`src/rtl/buffer_pkg.sv`:
```
// Shared helpers for the buffer family: counter/pointer widths and a
// pointer increment that wraps at DEPTH-1, so non-power-of-two depths work.
package buffer_pkg;

  // Width needed to hold an occupancy value in 0..depth.
  function automatic int unsigned cnt_w(input int unsigned depth);
    return $clog2(depth + 1);
  endfunction

  // Width needed to address depth entries (at least one bit).
  function automatic int unsigned ptr_w(input int unsigned depth);
    return (depth < 2) ? 1 : $clog2(depth);
  endfunction

  // Next pointer value; depth-1 wraps to 0 instead of overflowing the field.
  function automatic int unsigned ptr_next(input int unsigned ptr,
                                           input int unsigned depth);
    return (ptr == depth - 1) ? 0 : ptr + 1;
  endfunction

endpackage

```
`src/rtl/buffer_mem.sv`:
```
// buffer_mem: DEPTH x DATA_W register array for the buffer family.
// Ports:
//   clk              write clock
//   wr_en            write wr_data into entry wr_addr on the rising edge
//   wr_addr/wr_data  write port
//   rd_addr          asynchronous read address
//   rd_data          contents of entry rd_addr (combinational)
// The array has no reset; a word is always written before it can be read.
module buffer_mem #(
  parameter int unsigned DATA_W = 32,
  parameter int unsigned DEPTH  = 8,
  parameter int unsigned ADDR_W = 3
) (
  input  logic              clk,
  input  logic              wr_en,
  input  logic [ADDR_W-1:0] wr_addr,
  input  logic [DATA_W-1:0] wr_data,
  input  logic [ADDR_W-1:0] rd_addr,
  output logic [DATA_W-1:0] rd_data
);

  logic [DATA_W-1:0] mem [DEPTH];

  always_ff @(posedge clk) begin
    if (wr_en) begin
      mem[wr_addr] <= wr_data;
    end
  end

  assign rd_data = mem[rd_addr];

endmodule

```
`src/rtl/param_buffer.sv`:
```
// param_buffer: parametrised circular FIFO between a pipeline stage and a
// shared-output arbiter. Requests the arbiter while holding data and pops
// one word per granted cycle onto a registered output.
// Ports:
//   clk, reset_n       clock, asynchronous active-low reset
//   inputs, in_valid   write data and its valid
//   arbiter_grant      output granted this cycle
//   flush              synchronous clear (beats everything but reset)
//   outputs, out_valid registered read data, one-cycle pulse per word
//   arbiter_req        count != 0
//   to_stall_mgmt      count == DEPTH
//   almost_full        count >= AF_THRESH
//   buffer_empty       count == 0
//   count              occupancy
//   overflow           sticky: a write was dropped while full
module param_buffer
  import buffer_pkg::*;
#(
  parameter int unsigned DATA_W    = 32,
  parameter int unsigned DEPTH     = 8,
  parameter int unsigned AF_THRESH = DEPTH - 2,
  parameter bit          BYPASS_EN = 1'b1
) (
  input  logic                     clk,
  input  logic                     reset_n,
  input  logic [DATA_W-1:0]        inputs,
  input  logic                     in_valid,
  input  logic                     arbiter_grant,
  input  logic                     flush,
  output logic [DATA_W-1:0]        outputs,
  output logic                     out_valid,
  output logic                     arbiter_req,
  output logic                     to_stall_mgmt,
  output logic                     almost_full,
  output logic                     buffer_empty,
  output logic [cnt_w(DEPTH)-1:0]  count,
  output logic                     overflow
);

  localparam int unsigned CNT_W = cnt_w(DEPTH);
  localparam int unsigned PTR_W = ptr_w(DEPTH);

  localparam logic [CNT_W-1:0] FULL_CNT = CNT_W'(DEPTH);
  localparam logic [CNT_W-1:0] AF_CNT   = CNT_W'(AF_THRESH);

  logic [PTR_W-1:0]  rd_ptr;
  logic [PTR_W-1:0]  wr_ptr;
  logic [DATA_W-1:0] rd_data;

  logic is_empty;
  logic is_full;
  logic pop;
  logic bypass;
  logic push;
  logic drop;

  assign is_empty = (count == '0);
  assign is_full  = (count == FULL_CNT);

  assign pop    = arbiter_grant && !is_empty;
  // Bypass only when empty, so a forwarded word can never overtake stored data.
  assign bypass = BYPASS_EN && arbiter_grant && is_empty && in_valid;
  // A pop in the same cycle frees the slot being written, so full+grant accepts.
  assign push   = in_valid && !bypass && (!is_full || pop);
  assign drop   = in_valid && is_full && !pop;

  buffer_mem #(
    .DATA_W (DATA_W),
    .DEPTH  (DEPTH),
    .ADDR_W (PTR_W)
  ) u_mem (
    .clk     (clk),
    .wr_en   (push && !flush),
    .wr_addr (wr_ptr),
    .wr_data (inputs),
    .rd_addr (rd_ptr),
    .rd_data (rd_data)
  );

  always_ff @(posedge clk or negedge reset_n) begin
    if (!reset_n) begin
      rd_ptr    <= '0;
      wr_ptr    <= '0;
      count     <= '0;
      outputs   <= '0;
      out_valid <= 1'b0;
      overflow  <= 1'b0;
    end else if (flush) begin
      rd_ptr    <= '0;
      wr_ptr    <= '0;
      count     <= '0;
      outputs   <= '0;
      out_valid <= 1'b0;
      overflow  <= 1'b0;
    end else begin
      if (pop) begin
        outputs <= rd_data;
        rd_ptr  <= PTR_W'(ptr_next(32'(rd_ptr), DEPTH));
      end else if (bypass) begin
        outputs <= inputs;
      end

      if (push) begin
        wr_ptr <= PTR_W'(ptr_next(32'(wr_ptr), DEPTH));
      end

      if (push && !pop) begin
        count <= count + CNT_W'(1);
      end else if (pop && !push) begin
        count <= count - CNT_W'(1);
      end

      out_valid <= pop || bypass;

      if (drop) begin
        overflow <= 1'b1;
      end
    end
  end

  assign arbiter_req   = !is_empty;
  assign buffer_empty  = is_empty;
  assign to_stall_mgmt = is_full;
  assign almost_full   = (count >= AF_CNT);

endmodule
```
`config.mk`:
```
export PLATFORM = ihp-sg13g2
export DESIGN_NAME = param_buffer
export DESIGN_NICKNAME = d
export VERILOG_FILES = /design/src/rtl/buffer_pkg.sv /design/src/rtl/buffer_mem.sv /design/src/rtl/param_buffer.sv
export SDC_FILE = /design/constraint.sdc
export NUM_CORES = 1
export LEC_CHECK = 0
export BUFFER_PORTS_ARGS = -buffer_cell sg13g2_buf_2
export CAP_MARGIN = 0
export CORE_MARGIN = 17
export CORE_UTILIZATION = 65
export DETAILED_ROUTE_END_ITERATION = 10
export GPL_TIMING_DRIVEN = 0
export PLACE_DENSITY = 0.92
export SKIP_CTS_REPAIR_TIMING = 1
export SLEW_MARGIN = 15
export SYNTH_ARGS = -nofsm -noshare
export SYNTH_HDL_FRONTEND = slang
export SYNTH_SLANG_ARGS = --single-unit
```
`constraint.sdc`:
```
create_clock -name clk -period 3.5 [get_ports clk]
set_input_delay 0.35 -clock clk [delete_from_list [all_inputs] [get_ports clk]]
set_output_delay 0.35 -clock clk [all_outputs]
set_load 0.005 [all_outputs]
```
; Word level (Yosys, flattened, before mapping)
; Memory sizes are Yosys's and may differ from the RTL's.
; Cells that the tools add are included.
[classes]
n_addsub = 4
magnitude_cmp = 1
n_eq_ne = 3
muxes = 17
reduce_logical = 24
[ops]
columns = operator, count
row1 = $mux 32, 3
row2 = $mux 3, 6
row3 = $mux 4, 3
row4 = $logic_and 1x1->1, 10
row5 = $add 3x1->3 const B, 2
row6 = $eq 3x3->1 const B, 2
row7 = $logic_not 1->1, 6
row8 = $reduce_bool 2->1, 3
row9 = $reduce_bool 3->1, 2
row10 = $mux 1, 5
row11 = $add 4x1->4 const B, 1
row12 = $eq 4x4->1 const B, 1
row13 = $ge 4x3->1 const B, 1
row14 = $logic_not 4->1, 1
row15 = $sub 4x1->4 const B, 1
row16 = $logic_or 1x1->1, 2
[word_totals]
reg_bits = 44
mem_bits_rw = 256
in_bits = 37
out_inout_bits = 42
word_cells = 56
memories = 1
[mem_list]
columns = name, words, word_bits, rd, rd_clocked_by_memory_dff, wr, line_no
row1 = u_mem.mem, 8, 32, 1, 0, 1, buffer_mem.sv:22  ; logic [DATA_W-1:0] mem [DEPTH];

; Logic depth before layout (Yosys ltp)
; Gate-level depths: netlist of run 1.
[depth]
word_depth = 11
mapped_depth = 8

; Hierarchy
; A second synthesis of run 1 with hierarchy kept.
[unflattened]
cells_unflattened = 961
area_unflattened_um2 = 25780.8
[by_module_without_submodules]
columns = module, n_inst, cells_each, area_each_um2, seq_area_each_um2
row1 = buffer_mem, 1, 700, 21509.7, 12541.1
row2 = param_buffer, 1, 261, 4271.1, 2155.5

; Worst setup path after synthesis of run 1
; Ideal clock, no wire load.
[synth_path]
path_type = input port to flip-flop
start = input port arbiter_grant
end = memory u_mem.mem[3][10]
setup_time_ps = 122
arrival_time_ps = 1297
required_time_ps = 3378
slack_ps = 2081
cell_stages = 6
path_buffers = 2
cell_sequence = xor2_1 a21o_1 buf_4 nor4_2 buf_8 mux2_1
[synth_between]
elab_chain_cells = 8
elab_cells_between_ends = 10
[synth_rtl]
columns = element, line_no
row1 = from (decl), param_buffer.sv:28  ; input logic arbiter_grant,
row2 = $logic_and 1x1->1 (2 in series), param_buffer.sv:62  ; assign bypass = BYPASS_EN && arbiter_grant && is_empty && in_valid;
row3 = $logic_not 1->1, param_buffer.sv:64  ; assign push = in_valid && !bypass && (!is_full || pop);
row4 = $logic_and 1x1->1, param_buffer.sv:64
row5 = $logic_and 1x1->1 *, param_buffer.sv:64
row6 = $logic_and 1x1->1 *, param_buffer.sv:73  ; .wr_en (push && !flush),
row7 = $mux 1 *, buffer_mem.sv:25  ; if (wr_en) begin
row8 = $mux 1 (implied by the code) *, buffer_mem.sv:26  ; mem[wr_addr] <= wr_data;
row9 = to (decl), buffer_mem.sv:22
; Every way passes the cells marked *; elsewhere a longest branch is shown, timed or not.

; Worst setup path after layout of run 1
[layout_path]
start = register count[3]
end = memory u_mem.mem[3][2]
[layout_between]
elab_chain_cells = 9
elab_cells_between_ends = 14
[layout_rtl]
columns = element, line_no
row1 = from (decl), param_buffer.sv:36  ; output logic [cnt_w(DEPTH)-1:0] count,
row2 = from (signal assigned), param_buffer.sv:108  ; count <= count + CNT_W'(1);
row3 = from (signal assigned), param_buffer.sv:110  ; count <= count - CNT_W'(1);
row4 = $logic_not 4->1, param_buffer.sv:57  ; assign is_empty = (count == '0);
row5 = $logic_and 1x1->1 (2 in series), param_buffer.sv:62
row6 = $logic_not 1->1, param_buffer.sv:64
row7 = $logic_and 1x1->1, param_buffer.sv:64
row8 = $logic_and 1x1->1 *, param_buffer.sv:64
row9 = $logic_and 1x1->1 *, param_buffer.sv:73
row10 = $mux 1 *, buffer_mem.sv:25
row11 = $mux 1 (implied by the code) *, buffer_mem.sv:26
; Marked as above.

==> reports/results.txt, run 1 <==
TritonCTS clock tree: done
Port-buffer cells: 46
count of cell types in the netlist: 31
post-route antenna net violation count: 0
CP Launch Type: flip-flop
initial antenna violation count: 0
fill cell count: 1213
register area share after synthesis: 0.583
xor and xnor area share after synthesis: 0.00288
slowest CP cell: nor4_2
Root Driver: buf_8
row count: 51
top_reg_cell synth: dfrbpq_1
DRT iter0 DRCs: 657
Setup TNS: 0 ns
dpl ws: 1.41 ns
Worst VDD drop: 4.52 mV
n_taps: 0
Overflow after GRT: 0
clk_skew: 0.00859 ns
Setup WS post-layout: 1.35 ns
Final Max Slew Viols: 0
htree depth: 3
pins over their fanout limit: 0
pin count of the biggest net entering global routing: 9
nets: 1442
hpwl dp: 36700 µm
Max transition margin: 0.796
#FFs+latches synth: 300
Worst Path Required: 3.69 ns
Initial Util: 0.666
number of global-route vias before repair: 9599
Leak: 727 nW
Antenna Cells: 0
gp weighted congestion: 0.501
Max FO, Critical Path: 8
ratio of cells with drive above 1 in the final layout: 0.105
fin util: 0.798
post-synthesis compound-gate area fraction: 0.00590
Hold Fails Final Rpt: 0
Wirelength per Cell: 37.1 µm
Cell Chain, Critical Path: buf_8, buf_1, xor2_1, a21o_1, buf_4, nor4_2, buf_8, buf_1, mux2_1
final worst-path cycle share: 0.615
worst hold slack: 0.246 ns
TritonCTS Sinks: 300
RSZ-0062 raised after global routing: no
Critical Path End Type: flip-flop
Buf/Inv on CP: 5
CTS Buf Count: 47
drc violations: 0
Synthesis Warnings: 1
endpoints failing setup: 0
WL final: 52200 µm
Ports: 79
die width: 231 µm
final critical-path required period: 2.15 ns
Simple-Gate Fraction of Synth Area: 0.0586
commonest non-fill, non-tap cell in the layout: dfrbpq_1
Setup CP Type: flip-flop to flip-flop
top-area cell type share of the netlist area: 0.583
Die H: 231 µm
Hold Crit Class: input pin to flip-flop
Worst-Skew Late Latency: 0.31 ns
Mapped Cells: 959
Area Growth Syn to Fin: 19.8%
vias per cell: 6.54
WP data arrival: 2.34 ns
syn avg cell area: 26.3 µm²
global-route wire length before repair: 78200 µm
max cap viols: 0
slowest cell delay on critical path: 0.42 ns
Synth area leaders: dfrbpq_1, mux2_1, mux4_1, nor2_1, buf_1
pwr dens: 302 nW/µm²
TritonRoute pass-1 iters: 4
Die Area: 53300 µm²
CTS max path bufs: 3
status: complete, no violations
GR Util All Layers: 0.128
CORE AREA: 37800 µm²
most frequent cells in the layout: dfrbpq_1, mux2_1, tiehi
Vias: 9192
critical path's top delay family: buffers and inverters
largest family of logic cells by synthesized area: multiplexers
Fmax: 465 MHz
clk slew on worst S/H paths: 0.03 ns
Post-Syn Area: 25200 µm²
largest area contributor in the netlist: dfrbpq_1
multiplexer share of the synthesized area: 0.306
Worst Tran Pin Value: 0.511 ns
Tot Pwr: 9.13 mW
through the flow:
step                      instances  cell area [µm²]
final                          1406            30200
after global routing           1406            30200
after CTS                      1406            30200
after detailed placement       1356            28200
after global placement         1260            27500
after floorplan                1214            27100
worst min-delay path, stage by stage:
cell	delay, ns
buf_1	0.06
nor2_1	0.06
nor4_1	0.04
synth_stat cells, types with 2 or more instances:
cell	count
dfrbpq_1	300
mux2_1	291
nor2_1	105
mux4_1	64
buf_1	60
nor4_1	32
buf_2	22
buf_4	13
buf_8	10
nand2_1	7
a21oi_1	6
nand4_1	6
inv_1	5
nor2b_1	5
nand3_1	4
nor3_1	4
xor2_1	4
a21o_1	2
a22oi_1	2
and2_1	2
nand2b_1	2
nor3_2	2
nor4_2	2
o21ai_1	2
logic make-up (layout without fill, tap and decap cells):
group,Yosys count,in the layout
multiplexers,355,355
flip-flops,300,300
AND/OR/NAND/NOR,173,173
buffers and inverters,111,303
AO/OA/AOI/OAI,14,14
XOR/XNOR,5,5
other,1,256
sequential cells by signal, summed over array words and instances, names as in the netlist:
register,flops
outputs,32
rd_ptr,3
overflow,1
count,4
out_valid,1
u_mem.mem,256
wr_ptr,3
cell type report:
class / count / area, µm² / area share
flip-flops and latches: 300 / 14700 / 0.486
multi-input cells: 547 / 9420 / 0.312
clock buffers: 49 / 2030 / 0.0671
tie cells: 256 / 1860 / 0.0615
repair buffers: 142 / 1110 / 0.0369
plain buffers: 105 / 1060 / 0.0351
inverters: 6 / 34.5 / 0.00114
clock inverters: 1 / 10.9 / 0.000360
report_power, final:
part           internal [mW]  total, mW  switching (mW)
combinational          0.492      0.853           0.360
clock                   1.85       2.86            1.01
sequential              5.24       5.41           0.172
routing by layer:
metal | track usage | vias up | wire (µm)
Metal5 | 0 | - | 51
Metal1 | - | 4409 | -
Metal2 | 0.327 | 4406 | 27100
Metal3 | 0.195 | 369 | 22300
Metal4 | 0.00618 | 8 | 2790
worst paths after layout:
check	from	endpoint	slack, ns	depth (start not counted)
max	count[3]	u_mem.mem[3][2]	1.35	9
min	inputs[8]	outputs[8]	0.25	3
max reg2reg	count[3]	u_mem.mem[3][2]	1.35	9
min reg2reg	overflow	overflow	0.29	2
max in group asynchronous	reset_n	outputs[21]	2.58	3
min in group asynchronous	reset_n	outputs[19]	0.52	2
Note: power is estimated with default switching activity, not from simulation.
==> run 2: changes to the inputs <==
--- a/config.mk
+++ b/config.mk
@@ -8,10 +8,10 @@
 export BUFFER_PORTS_ARGS = -buffer_cell sg13g2_buf_2
 export CAP_MARGIN = 0
 export CORE_MARGIN = 17
-export CORE_UTILIZATION = 65
+export CORE_UTILIZATION = 60
 export DETAILED_ROUTE_END_ITERATION = 10
 export GPL_TIMING_DRIVEN = 0
-export PLACE_DENSITY = 0.92
+export PLACE_DENSITY = 0.86
 export SKIP_CTS_REPAIR_TIMING = 1
 export SLEW_MARGIN = 15
 export SYNTH_ARGS = -nofsm -noshare
==> constraint.sdc (replaced) <==
create_clock -name clk -period 2.2 [get_ports clk]
set_input_delay 0.22 -clock clk [delete_from_list [all_inputs] [get_ports clk]]
set_output_delay 0.22 -clock clk [all_outputs]
set_load 0.005 [all_outputs]
==> reports/results.txt, run 2 (synthesis gave the netlist of run 1 again) <==
CP Launch Type: flip-flop
nets: 1441 (-0.069%)
pins over their fanout limit: 0 (unchanged)
hpwl dp: 36200 µm (-1.4%)
Vias: 8736 (-5.0%)
Hold Crit Class: input pin to flip-flop
Initial Util: 0.616 (-0.0507)
Ports: 79 (unchanged)
slowest CP cell: nor4_2
slowest cell delay on critical path: 0.38 ns (-0.04 ns)
dpl ws: 0.105 ns (-1.31 ns)
Die H: 239 µm (+3.5%)
Fmax: 481 MHz (+3.4%)
WL final: 48700 µm (-6.7%)
pin count of the biggest net entering global routing: 9 (unchanged)
Cell Chain, Critical Path: buf_8, buf_1, xor2_1, a21o_1, buf_4, nor4_2, buf_8, buf_1, mux2_1
gp weighted congestion: 0.479 (-4.5%)
Worst Path Required: 2.38 ns (-1.31 ns)
drc violations: 0 (unchanged)
Root Driver: buf_8
Worst Tran Pin Value: 0.485 ns (-0.0267 ns)
Top reg by flops: u_mem.mem
RR Endpoint: u_mem.mem[3][2]
r2r setup slk: 0.12 ns (-1.23 ns)
Max FO, Critical Path: 8 (unchanged)
Hold Path Stages: 2 (-1)
pwr dens: 478 nW/µm² (+58%)
Hold Fails Final Rpt: 0 (unchanged)
status: complete, no violations
clk slew on worst S/H paths: 0.03 ns (about the same)
global-route wire length before repair: 73300 µm (-6.4%)
vias per cell: 6.22 (-4.9%)
DRT iter0 DRCs: 565 (-14%)
CTS max path bufs: 3 (unchanged)
worst hold path startpoint: inputs[4]
max FFs per register: 256 (unchanged)
Max transition margin: 0.807 (+0.0107)
max cap viols: 0 (unchanged)
Worst VDD drop: 7.51 mV (+66%)
final worst-path cycle share: 0.945 (+0.331)
row count: 53 (+3.9%)
Worst-Skew Late Latency: 0.31 ns (about the same)
TritonCTS Sinks: 300 (unchanged)
number of global-route vias before repair: 9322 (-2.9%)
Setup CP Type: flip-flop to flip-flop
n_taps: 0 (unchanged)
initial antenna violation count: 0 (unchanged)
die width: 239 µm (+3.5%)
Setup WS post-layout: 0.121 ns (-1.23 ns)
RSZ-0062 raised after global routing: no
Die Area: 57100 µm² (+7.1%)
Setup TNS: 0 ns (unchanged)
most frequent cells in the layout: dfrbpq_1, mux2_1, tiehi
CTS Buf Count: 47 (unchanged)
Leak: 906 nW (+25%)
Largest regs: u_mem.mem x256, outputs x32, count x4
WP data arrival: 2.26 ns (-0.08 ns)
endpoints failing setup: 0 (unchanged)
GR Util All Layers: 0.112 (-0.0161)
path depth of the worst reg2reg path: 9 (unchanged)
Critical Path End Type: flip-flop
Antenna Cells: 0 (unchanged)
Wirelength per Cell: 34.7 µm (-6.6%)
ratio of cells with drive above 1 in the final layout: 0.105 (about the same)
post-route antenna net violation count: 0 (unchanged)
Overflow after GRT: 0 (unchanged)
Final Max Slew Viols: 0 (unchanged)
Area Growth Syn to Fin: 19.8% (about the same)
htree depth: 3 (unchanged)
TritonRoute pass-1 iters: 5 (+1)
TritonCTS clock tree: done
fill cell count: 1544 (+27%)
CORE AREA: 41000 µm² (+8.2%)
clk_skew: 0.00618 ns (-0.00241 ns)
Hold Path End: u_mem.mem[7][4]
Port-buffer cells: 46 (unchanged)
reg2reg start: count[3]
final critical-path required period: 2.08 ns (-0.0714 ns)
commonest non-fill, non-tap cell in the layout: dfrbpq_1
==> run 2: cell count changes in the layout (fill, tap and decap cells not counted), sizes merged <==
cell	change
buf	-1
==> run 2: metal layers <==
metal,global-route usage,vias up,routed length (µm)
Metal1,-,4401,-
Metal2,0.279,4148,25700
Metal3,0.181,182,21800
Metal4,0,5,1180
Metal5,0,-,27
==> run 2: final cells by class <==
| cell class | count | area (µm²) | area share |
|---|---|---|---|
| buffer | 105 | 1060 | 0.0351 |
| clock buffer | 49 | 2030 | 0.0671 |
| clock inverter | 1 | 10.9 | 0.000360 |
| inverter | 6 | 34.5 | 0.00114 |
| multi-input combinational | 547 | 9420 | 0.312 |
| sequential | 300 | 14700 | 0.486 |
| tie | 256 | 1860 | 0.0615 |
| timing repair buffer | 141 | 1110 | 0.0366 |
==> run 2: how the worst max path moves through the flow <==
| stage | slack [ns] | start | end | depth (start not counted) |
|---|---|---|---|---|
| floorplan | 0.85 | count[3] | u_mem.mem[3][10] | 7 |
| global placement | 0.64 | arbiter_grant | u_mem.mem[3][2] | 7 |
| detailed placement | 0.11 | count[3] | u_mem.mem[3][2] | 9 |
| CTS | 0.09 | count[3] | u_mem.mem[3][2] | 9 |
| global route | 0.0009 | count[3] | u_mem.mem[3][18] | 9 |
| finish | 0.12 | count[3] | u_mem.mem[3][2] | 9 |
==> run 2: per-stage QoR <==
step | cell area [µm²] | power (mW) | cells | util | hold slack, ns
6_report | 30200 | 14.4 | 1405 | 0.737 | 0.117
5_1_grt | 30200 | 14.8 | 1405 | 0.737 | 0.0872
3_3_place_gp | 27500 | 9.82 | 1260 | 0.671 | 0.273
4_1_cts | 30200 | 14.4 | 1405 | 0.737 | 0.0955
2_1_floorplan | 27100 | 9.53 | 1214 | - | 0.269
3_5_place_dp | 28200 | 9.94 | 1355 | 0.688 | 0.277
==> run 2: worst max-delay path, delay by kind of cell, from the launching register on <==
family / cells / cell delay, ns
buffers and inverters: 5 / 0.84
AND/OR/NAND/NOR: 1 / 0.38
multiplexers: 1 / 0.24
flip-flops: 1 / 0.20
XOR/XNOR: 1 / 0.15
AO/OA/AOI/OAI: 1 / 0.15
==> run 2: where the power goes <==
group	internal, mW	total (mW)	switching [mW]
clock	2.94	4.50	1.56
combinational	0.783	1.32	0.541
sequential	8.34	8.60	0.263
total	12.1	14.4	2.37
==> run 3: changes to the inputs <==
--- a/config.mk
+++ b/config.mk
@@ -5,7 +5,7 @@
 export SDC_FILE = /design/constraint.sdc
 export NUM_CORES = 1
 export LEC_CHECK = 0
-export BUFFER_PORTS_ARGS = -buffer_cell sg13g2_buf_2
+export BUFFER_PORTS_ARGS = -buffer_cell sg13g2_buf_4
 export CAP_MARGIN = 0
 export CORE_MARGIN = 17
 export CORE_UTILIZATION = 60
==> reports/results.txt, run 3 (synthesis gave the netlist of run 1 again) <==
DRT iter0 DRCs: 507 (-10%)
Top reg by flops: u_mem.mem
gp weighted congestion: 0.479 (about the same)
slowest cell delay on critical path: 0.41 ns (+0.03 ns)
Metal3 Routed Length: 22700 µm (+4.3%)
WL final: 49600 µm (+1.9%)
origin of the worst setup path: rd_ptr[2]
vias per cell: 6.16 (-0.91%)
Buf/Inv on CP: 5 (unchanged)
Port-buffer cells: 46 (unchanged)
CTS max path bufs: 3 (unchanged)
htree depth: 3 (unchanged)
fill cell count: 1540 (-0.26%)
max cap viols: 0 (unchanged)
global-route wire length before repair: 73900 µm (+0.91%)
final worst-path cycle share: 0.922 (-0.0237)
Setup WS post-layout: 0.173 ns (+0.0521 ns)
clk_skew: 0.00473 ns (-0.00146 ns)
RR Endpoint: outputs[20]
Area Growth Syn to Fin: 20.9%
Hold Path End: outputs[8]
reg2reg start: rd_ptr[2]
Hold Crit Class: input pin to flip-flop
hpwl dp: 37200 µm (+2.6%)
Max FO, Critical Path: 8 (unchanged)
ratio of cells with drive above 1 in the final layout: 0.104 (-0.000149)
worst hold path startpoint: inputs[8]
r2r setup slk: 0.17 ns (+0.05 ns)
Fmax: 493 MHz (+2.6%)
number of global-route vias before repair: 9372 (+0.54%)
Largest regs: u_mem.mem x256, outputs x32, count x4
row count: 53 (unchanged)
CORE AREA: 41000 µm² (unchanged)
Hold Path Stages: 3 (+1)
pin count of the biggest net entering global routing: 9 (unchanged)
Max transition margin: 0.792 (-0.0144)
Worst Tran Pin Value: 0.521 ns (+0.0361 ns)
drc violations: 0 (unchanged)
Overflow after GRT: 0 (unchanged)
nets: 1443 (+0.14%)
Ports: 79 (unchanged)
Hold Fails Final Rpt: 0 (unchanged)
Metal4 wire length: 959 µm (-19%)
status: complete, no violations
Final Max Slew Viols: 0 (unchanged)
Die Area: 57100 µm² (unchanged)
Worst-Skew Late Latency: 0.31 ns (about the same)
dpl ws: 0.195 ns (+0.0900 ns)
post-route antenna net violation count: 0 (unchanged)
GR Util All Layers: 0.114 (+0.00179)
Setup TNS: 0 ns (unchanged)
Wirelength per Cell: 35.3 µm (+1.8%)
max FFs per register: 256 (unchanged)
WL Metal2: 26000 µm (+0.93%)
TritonRoute pass-1 iters: 5 (unchanged)
Antenna Cells: 0 (unchanged)
commonest non-fill, non-tap cell in the layout: dfrbpq_1
Setup CP Type: flip-flop to flip-flop
WP data arrival: 2.20 ns (-0.06 ns)
pwr dens: 475 nW/µm² (-0.59%)
initial antenna violation count: 0 (unchanged)
CP Launch Type: flip-flop
CTS Buf Count: 47 (unchanged)
Leak: 891 nW (-1.7%)
RSZ-0062 raised after global routing: no
slowest CP cell: buf_1
Initial Util: 0.616 (unchanged)
most frequent cells in the layout: dfrbpq_1, mux2_1, tiehi
Root Driver: buf_8
critical path's top delay family: buffers and inverters
Worst VDD drop: 13.1 mV (+75%)
TritonCTS clock tree: done
Cell Chain, Critical Path: buf_1, buf_2, buf_1, buf_2, buf_1, mux4_1, mux2_1, nor2_1, nor4_1
Vias: 8669 (-0.77%)
Worst Path Required: 2.38 ns (about the same)
Die H: 239 µm (unchanged)
endpoints failing setup: 0 (unchanged)
path depth of the worst reg2reg path: 9 (unchanged)
TritonCTS Sinks: 300 (unchanged)
pins over their fanout limit: 0 (unchanged)
clk slew on worst S/H paths: 0.02 ns (about the same)
die width: 239 µm (unchanged)
n_taps: 0 (unchanged)
most used cell, CP: buf_1
Critical Path End Type: flip-flop
final critical-path required period: 2.03 ns (-0.0521 ns)
worst hold slack: 0.112 ns (-0.00493 ns)
-- run 3: cell count changes in the layout (fill, tap and decap cells not counted) --
| cell | delta |
|---|---|
| buf_2 | -46 |
| buf_4 | +46 |
| buf_1 | +2 |
-- run 3: worst min-delay path, cell delays in order --
cell    delay, ns
buf_1        0.06
nor2_1       0.06
nor4_1       0.04
-- run 3: worst max path at each step --
stage               cells after the start  slack [ns]          endpoint
finish                                  9        0.17       outputs[20]
global route                            9        0.07       outputs[29]
CTS                                     9        0.17       outputs[20]
detailed placement                      9        0.20       outputs[19]
global placement                        6        0.56        outputs[9]
floorplan                               7        0.85  u_mem.mem[3][10]
-- run 3: final cells by class --
type                       count  area, µm²  share of cell area
sequential                   300      14700               0.482
multi-input combinational    547       9420               0.309
timing repair buffer         143       1370              0.0450
clock inverter                 1       10.9            0.000357
clock buffer                  49       2030              0.0665
buffer                       105       1060              0.0348
inverter                       6       34.5             0.00113
tie                          256       1860              0.0610
-- run 3: per-stage QoR --
step / utilization / power [mW] / std cells / instance area (µm²)
final: 0.744 / 14.5 / 1407 / 30500
after global routing: 0.744 / 14.8 / 1407 / 30500
after CTS: 0.744 / 14.5 / 1407 / 30500
after detailed placement: 0.694 / 9.97 / 1357 / 28400
after global placement: 0.677 / 9.86 / 1260 / 27700
after floorplan: - / 9.53 / 1214 / 27100
-- run 3: per-layer routing --
metal,part of all wire,GRT usage,vias to the layer above
Metal1,-,-,4412
Metal2,0.52,0.279,4109
Metal3,0.46,0.186,148
Metal4,0.019,0.00145,0
Metal5,0,0,-
-- run 3: where the power goes --
group / internal, mW / switching [mW]
Clock: 2.94 / 1.57
Combinational: 0.813 / 0.544
Sequential: 8.34 / 0.260
